--- config.mk ---
export PLATFORM = asap7
export DESIGN_NAME = barrett_mu_gen
export DESIGN_NICKNAME = d
export VERILOG_FILES = /design/src/rtl/barrett_mu_gen.sv
export SDC_FILE = /design/constraint.sdc
export NUM_CORES = 1
export LEC_CHECK = 0
export ABC_AREA = 0
export BUFFER_PORTS_ARGS = -buffer_cell BUFx4_ASAP7_75t_R
export CAP_MARGIN = 20
export CELL_PAD_IN_SITES_DETAIL_PLACEMENT = 0
export CELL_PAD_IN_SITES_GLOBAL_PLACEMENT = 1
export CORE_MARGIN = 1
export CORE_UTILIZATION = 44
export CORNER = BC
export CTS_BUF_LIST = BUFx8_ASAP7_75t_R BUFx16f_ASAP7_75t_R
export DETAILED_ROUTE_END_ITERATION = 7
export MAX_ROUTING_LAYER = M5
export PLACE_DENSITY_LB_ADDON = 0.08
export SKIP_LAST_GASP = 1
export SYNTH_ARGS = -nofsm -noshare
export SYNTH_HDL_FRONTEND = slang
export SYNTH_SLANG_ARGS = --single-unit
export TNS_END_PERCENT = 1
--- constraint.sdc ---
# times in ps, capacitances in fF
create_clock -name clk_i -period 780 [get_ports clk_i]
set_input_delay 78 -clock clk_i [delete_from_list [all_inputs] [get_ports clk_i]]
set_output_delay 78 -clock clk_i [all_outputs]
set_load 0.5 [all_outputs]
--- src/rtl/barrett_mu_gen.sv ---
// Barrett constant generator: mu = floor(2^SHIFT / m) by bit-serial
// restoring division, one quotient bit per clock, start/valid handshake.
//
// Ports:
//   clk_i    rising-edge clock
//   rst_i    asynchronous active-high reset
//   start_i  request, sampled in IDLE or DONE
//   m_i      modulus, latched on the accepting edge
//   busy_o   high while dividing
//   valid_o  one-cycle result strobe
//   mu_o     floor(2^SHIFT / m)
//   rem_o    2^SHIFT mod m
//   m_o      modulus matching mu_o
//   err_o    modulus was below 2; mu_o/rem_o forced to 0
module barrett_mu_gen #(
    parameter int WIDTH = 64,
    parameter int SHIFT = 64
) (
    input  logic             clk_i,
    input  logic             rst_i,
    input  logic             start_i,
    input  logic [WIDTH-1:0] m_i,
    output logic             busy_o,
    output logic             valid_o,
    output logic [SHIFT-1:0] mu_o,
    output logic [WIDTH-1:0] rem_o,
    output logic [WIDTH-1:0] m_o,
    output logic             err_o
);

    localparam int CW = $clog2(SHIFT + 1);
    localparam int RW = WIDTH + 1;
    localparam int TW = WIDTH + 2;

    typedef enum logic [1:0] {
        IDLE,
        CALC,
        DONE
    } state_t;

    state_t           state_q;
    logic [WIDTH-1:0] m_q;
    logic [RW-1:0]    r_q;
    logic [SHIFT-1:0] q_q;
    logic [CW-1:0]    cnt_q;

    logic             dbit;
    logic [TW-1:0]    t;
    logic [TW-1:0]    m_ext;
    logic             ge;
    logic [TW-1:0]    r_nx;
    logic [SHIFT-1:0] q_nx;

    // Dividend is 2^SHIFT: a single 1 followed by SHIFT zeros.
    // The quotient MSB is always 0 for m >= 2, so shifting it out of
    // the SHIFT-bit register loses nothing.
    always_comb begin
        dbit  = (cnt_q == CW'(SHIFT));
        t     = {r_q, dbit};
        m_ext = {2'b00, m_q};
        ge    = (t >= m_ext);
        r_nx  = ge ? (t - m_ext) : t;
        q_nx  = (q_q << 1) | SHIFT'(ge);
    end

    always_ff @(posedge clk_i or posedge rst_i) begin
        if (rst_i) begin
            state_q <= IDLE;
            m_q     <= '0;
            r_q     <= '0;
            q_q     <= '0;
            cnt_q   <= '0;
            busy_o  <= 1'b0;
            valid_o <= 1'b0;
            mu_o    <= '0;
            rem_o   <= '0;
            m_o     <= '0;
            err_o   <= 1'b0;
        end else begin
            unique case (state_q)
                IDLE, DONE: begin
                    valid_o <= 1'b0;
                    busy_o  <= 1'b0;
                    state_q <= IDLE;
                    if (start_i) begin
                        m_q <= m_i;
                        if (m_i < WIDTH'(2)) begin
                            // Degenerate modulus: report at once
                            mu_o    <= '0;
                            rem_o   <= '0;
                            m_o     <= m_i;
                            err_o   <= 1'b1;
                            valid_o <= 1'b1;
                            state_q <= DONE;
                        end else begin
                            r_q     <= '0;
                            q_q     <= '0;
                            cnt_q   <= CW'(SHIFT);
                            busy_o  <= 1'b1;
                            state_q <= CALC;
                        end
                    end
                end
                CALC: begin
                    r_q   <= RW'(r_nx);
                    q_q   <= q_nx;
                    cnt_q <= cnt_q - 1'b1;
                    if (cnt_q == '0) begin
                        mu_o    <= q_nx;
                        rem_o   <= WIDTH'(r_nx);
                        m_o     <= m_q;
                        err_o   <= 1'b0;
                        busy_o  <= 1'b0;
                        valid_o <= 1'b1;
                        state_q <= DONE;
                    end
                end
                default: begin
                    busy_o  <= 1'b0;
                    valid_o <= 1'b0;
                    state_q <= IDLE;
                end
            endcase
        end
    end

endmodule

* After elaboration in Yosys (flattened, before gate mapping)
Index checks and enable logic that the tools add are counted.
** Word-level totals
- Bits in writable memories :: 0
- Bits in latches :: 0
- Memory bits (read-only) :: 0
- Input port bits :: 67
- Bits in registers :: 396
- Output and inout port bits :: 195
- Memories :: 0
- Word-level logic and storage cells :: 65
** Cells by class
- Bitwise gates (word level) :: 1
- Add/subtract/negate cells :: 2
- Reductions and logical operators :: 7
- Equality and inequality tests :: 7
- Divide/modulo/power cells :: 0
- Multiplexer cells :: 35
- $lt $le $gt $ge :: 2
- Shift-type cells :: 0
- Multiply operators :: 0
** Operators by type and width (count)
- 2-to-1 mux 64 bit :: 7
- one-hot mux 64 bit (2 select lines) :: 3
- 2-to-1 mux 65 bit :: 3
- one-hot mux 65 bit (2 select lines) :: 1
- 2-to-1 mux 63 bit :: 2
- one-hot mux 63 bit (2 select lines) :: 1
- greater-or-equal comparator 66 x 64 -> 1 bit :: 1
- subtractor 65 x 64 -> 65 bit :: 1
- less-than comparator 64 x 2 -> 1 bit (second input constant) :: 1
- OR 64 x 1 -> 64 bit :: 1
- 2-to-1 mux 7 bit :: 2
- one-hot mux 7 bit (2 select lines) :: 1
- 2-to-1 mux 1 bit :: 8
- inequality test 2 bit (second input constant) :: 4
- == test 7 bit (second input constant) :: 1
- zero test 7 bit :: 1
- subtractor 7 x 1 -> 7 bit (second input constant) :: 1
- 2-to-1 mux 2 bit :: 3
- one-hot mux 1 bit (2 select lines) :: 3
- one-hot mux 2 bit (2 select lines) :: 1
- AND reduction 4 bit :: 1
- AND reduction 3 bit :: 1
- == test 2 x 1 -> 1 bit (second input constant) :: 1
- == test 2 bit (second input constant) :: 1
- 4 further kinds :: 4

* Longest topological paths before layout
- Depth in word-level cells :: 5
- Mapped depth :: 15
- Depth with buffers taken out :: 13

* Worst setup path before layout
Ideal clock, no wire load.
- Kind :: input -> register
- Start point :: input port m_i[50]
- End point :: register rem_o[1]
- Slack :: 421.6 ps
- Path buffers :: 4
- Stages on the path :: 12
- Setup time :: 14.7 ps
- Data arrival time :: 343.7 ps
- Data required time :: 765.3 ps
- Path through :: OR4x1 > OR5x1 > OR5x1 > OR4x1 > OR2x2 > BUFx3 > AND2x2 > INVx2 > BUFx3 > BUFx3 > BUFx3 > AO31x2
** On the way
- Cells in the longest elaborated chain, start to end :: 3
** RTL lines
- start: declaration :: line 22 : input logic [WIDTH-1:0] m_i,
- less-than comparator 64 x 2 -> 1 bit :: line 87 : if (m_i < WIDTH'(2)) begin
- inequality test 2 bit (no source line)
- AND reduction 4 bit (no source line)
- end signal: assignment :: line 110 : rem_o <= WIDTH'(r_nx);
- end: declaration :: line 26 : output logic [WIDTH-1:0] rem_o,
Every way passes these cells.
A chain may end at the register's enable or synchronous reset.

* Final worst setup path
- Start point :: register state_q[0]
- End point :: register m_o[28]
** On the way
- Cells in the longest elaborated chain, start to end :: 4
- Elaborated cells on any way between the ends :: 10
- Classes of those cells :: eq/ne: 5; mux: 1; reduce/logical: 4
** RTL lines
- start: declaration :: line 41 : state_t state_q;
- start signal: assignment :: line 68 : state_q <= IDLE;
- start signal: assignment :: line 84 : state_q <= IDLE;
- start signal: assignment :: line 94 : state_q <= DONE;
- == test 2 bit / zero test 2 bit (equally long branches) :: line 80 : unique case (state_q)
- OR reduction 2 bit :: line 80
- inequality test 2 bit (no source line) / nonzero test 2 bit (equally long branches)
- AND reduction 4 bit (no source line)
- end signal: assignment :: line 91 : m_o <= m_i;
- end signal: assignment :: line 111 : m_o <= m_q;
- end: declaration :: line 27 : output logic [WIDTH-1:0] m_o,
Parallel ways exist; a longest one is shown, timed or not.

==> metrics.md <==
| Metric | Value |
|---|---|
| Synth Warn # | 1 |
| M4 Use GR | 2.90% |
| Cell accounting for the most synthesized area | DFFASRHQNx1 |
| Final hold violation count | 0 |
| Max_cap viols | 0 |
| Resize count post-CTS | 0 |
| H-tree depth | 1 |
| Switching power | 2.54 mW |
| Failing checks | max-slew violations |
| Total track usage | 16.1% |
| Post-Synthesis Cells | 2593 |
| Die W | 30.9 um |
| R2R setup slack | 236 ps |
| Placer Congestion | 0.681 |
| Crit-path cells | NAND2x2, OR2x2, AND2x2, INVx4, OA211x2, AO21x1 |
| Util after Layout | 50.6% |
| Synth Flop Type | DFFASRHQNx1 |
| Achievable Freq | 1.84 GHz |
| Critical Path AT | 612 ps |
| Tcrit/Tclk final | 69.8% |
| # IOs | 262 |
| Period minus WS final | 544 ps |
| DP Wirelength | 7230 um |
| CP Buf/Inv Count | 1 |
| First-pass DRT Iterations | 4 |
| Seq pwr share | 28.9% |
| RSZ-0062 raised after global routing | no |
| Leakage | 223 nW |
| WL per Instance | 2.98 um |
| Core Box Area | 825 um^2 |
| I/O Buffers | 261 |
| Synth unique cells | 45 |
| Skew-Pair Late Insertion Delay | 79 ps |
| Run status | finished with violations |
| Final setup viols | 0 |
| CTS Sinks | 394 |
| Pwr dens | 14400 nW/um^2 |
| Via count | 27937 |
| Crit-path max FO | 83 |
| Async SR Flop Fraction | 100% |
| Register area | 149 um^2 |
| Slowest-stage cell, CP | NAND2x2 |
| Most frequent cells in the layout | 394 x DFFASRHQNx1, 394 x TIEHIx1, 326 x INVx1, 261 x BUFx4, 216 x AO21x1 |
| Floorplan die height | 30.9 um |
| Post-Syn Area | 368 um^2 |
| Hold Path Class | in2async |
| Area of the multi-input gates | 191 um^2 |
| Top Usage Layer GRT | M2 |
| Clock group share of total power | 9.2% |
| Max stage delay on crit path | 93 ps |
| Slew HR | -4.13% |
| Worst reg2reg path endpoint | m_o[28] |
| Share of cells above drive strength 1 | 30.5% |
| Worst-path clk slew | 15 ps |
| Synth top area share | 40.6% |
| Crit path max-delay family | simple AND/OR/NAND/NOR gates |
| R2R depth | 6 |
| Ant. Diodes | 0 |
| Switching Share | 42.4% |
| Nets | 3189 |
| M3 Resource Use GR | 24.7% |
| Startpoint Class | flop |
| First DRT Iteration DRCs | 635 |
| Layout fillers | 4402 |
| M2 Usage GRT | 30.4% |
| Crit path required time | 848 ps |
| TritonCTS Buffers | 23 |
| Reg-to-Reg Start | state_q[0] |
| DRC viols | 0 |
| Avg Cell Area, Syn | 0.142 um^2 |
| Starting Density | 44.5% |
| Largest net degree at the start of global routing | 117 |
| Row count | 106 |
| First-pass GRT wire length | 15000 um |
| Placed instance area | 409 um^2 |
| Pint | 3.46 mW |
| Synth top area cells | DFFASRHQNx1 41%, XNOR2x2 5.7%, AO21x1 5.1% |
| Number of global-route vias before repair | 24686 |
| Combinational power share | 61.9% |
| Hold_buf cts | 0 |
| Clock tree buffer depth | 3 |
| CTS tree | built |
| Layout area overhead | 13.6% |
| Vias per inst | 8.22 |
| Total Neg Setup Slack | 0 ps |
| Max Transition Viols Final | 32 |
| Crit path kind | reg2reg |
| Clock root buffer | BUFx8 |
| Die area | 955 um^2 |
| Tightest Pin Transition | 333 ps |
| Drt total wl | 10100 um |
| Yosys reg bits | 394 |
| CP Capture Type | flop |
| Post CTS Setup Buffer Count | 0 |
| Sequential area share after synthesis | 40.6% |
| Finished Cell Area | 418 um^2 |
| Grt total ovfl | 0 |
| Antenna viol nets, final | 0 |
| Pwr Total | 6.00 mW |
| Maximum VDD drop | 4720 uV |
| Clock Skew | 13.8 ps |
-- cell families after synthesis --
kind of cell,share of synthesized area (%)
compound gates,27.6
buf+inv,7.50
fa+ha+maj,0.627
other cells,0.0119
xor+xnor,6.06
flops,40.6
simple gates,17.5
-- registers in the layout, summed over array words and instances (netlist names) --
signal and cells:
q_q 63, m_q 64, cnt_q 7, m_o 64
r_q 65, mu_o 64, state_q 2, err_o 1
rem_o 64
-- stage by stage --
step | worst slack (ps) | hold WS (ps) | instances
global placement | 253 | 37.9 | 3360
finish | 236 | 15.0 | 3400
floorplan | 327 | 36.7 | 2986
global route | 239 | 9.75 | 3400
CTS | 262 | 7.13 | 3398
detailed placement | 247 | 38.7 | 3360
-- per-layer routing --
metal,wire length (um),up-vias
M5,285,0
M2,4020,16205
M7,0,-
M4,951,241
M3,4870,1730
M1,-,9761
M6,0,0
-- cell type report --
class,instances,share of cell area [%]
tie cells,394,4.13
well taps,266,1.86
inverters,324,3.42
multi-input cells,1699,45.7
clock buffers,23,1.66
flip-flops and latches,394,35.8
clock inverters,15,0.370
repair buffers,285,7.10
-- worst max-delay path by stage --
stage	cells after the start	from	slack (ps)	to
after detailed placement	11	m_i[36]	247	m_o[16]
after CTS	14	cnt_q[3]	262	rem_o[51]
after global routing	6	state_q[0]	239	m_o[30]
final	6	state_q[0]	236	m_o[28]
after floorplan	1	rst_i	327	cnt_q[0]
after global placement	11	m_i[36]	253	m_o[16]
-- synth_stat cells, types with 22 or more instances --
cell type,number
AND2x2,163
OAI22x1,117
OA21x2,116
INVx1,323
OA211x2,118
XNOR2x2,130
AND3x1,110
OR2x2,26
OR4x1,22
AO21x1,216
BUFx2,151
AO32x1,58
OR3x1,126
AND4x1,35
AO221x1,36
DFFASRHQNx1,394
NAND2x1,150
OAI21x1,96
-- power by group through the flow --
stage / Sequential [mW] / Combinational (mW) / Clock, mW
floorplan: 1.61 / 3.12 / 0
global placement: 1.75 / 3.67 / 0
detailed placement: 1.75 / 3.68 / 0
CTS: 1.73 / 3.70 / 0.559
global route: 1.76 / 3.86 / 0.580
finish: 1.74 / 3.71 / 0.550
Note: power is estimated with default switching activity, not from simulation.
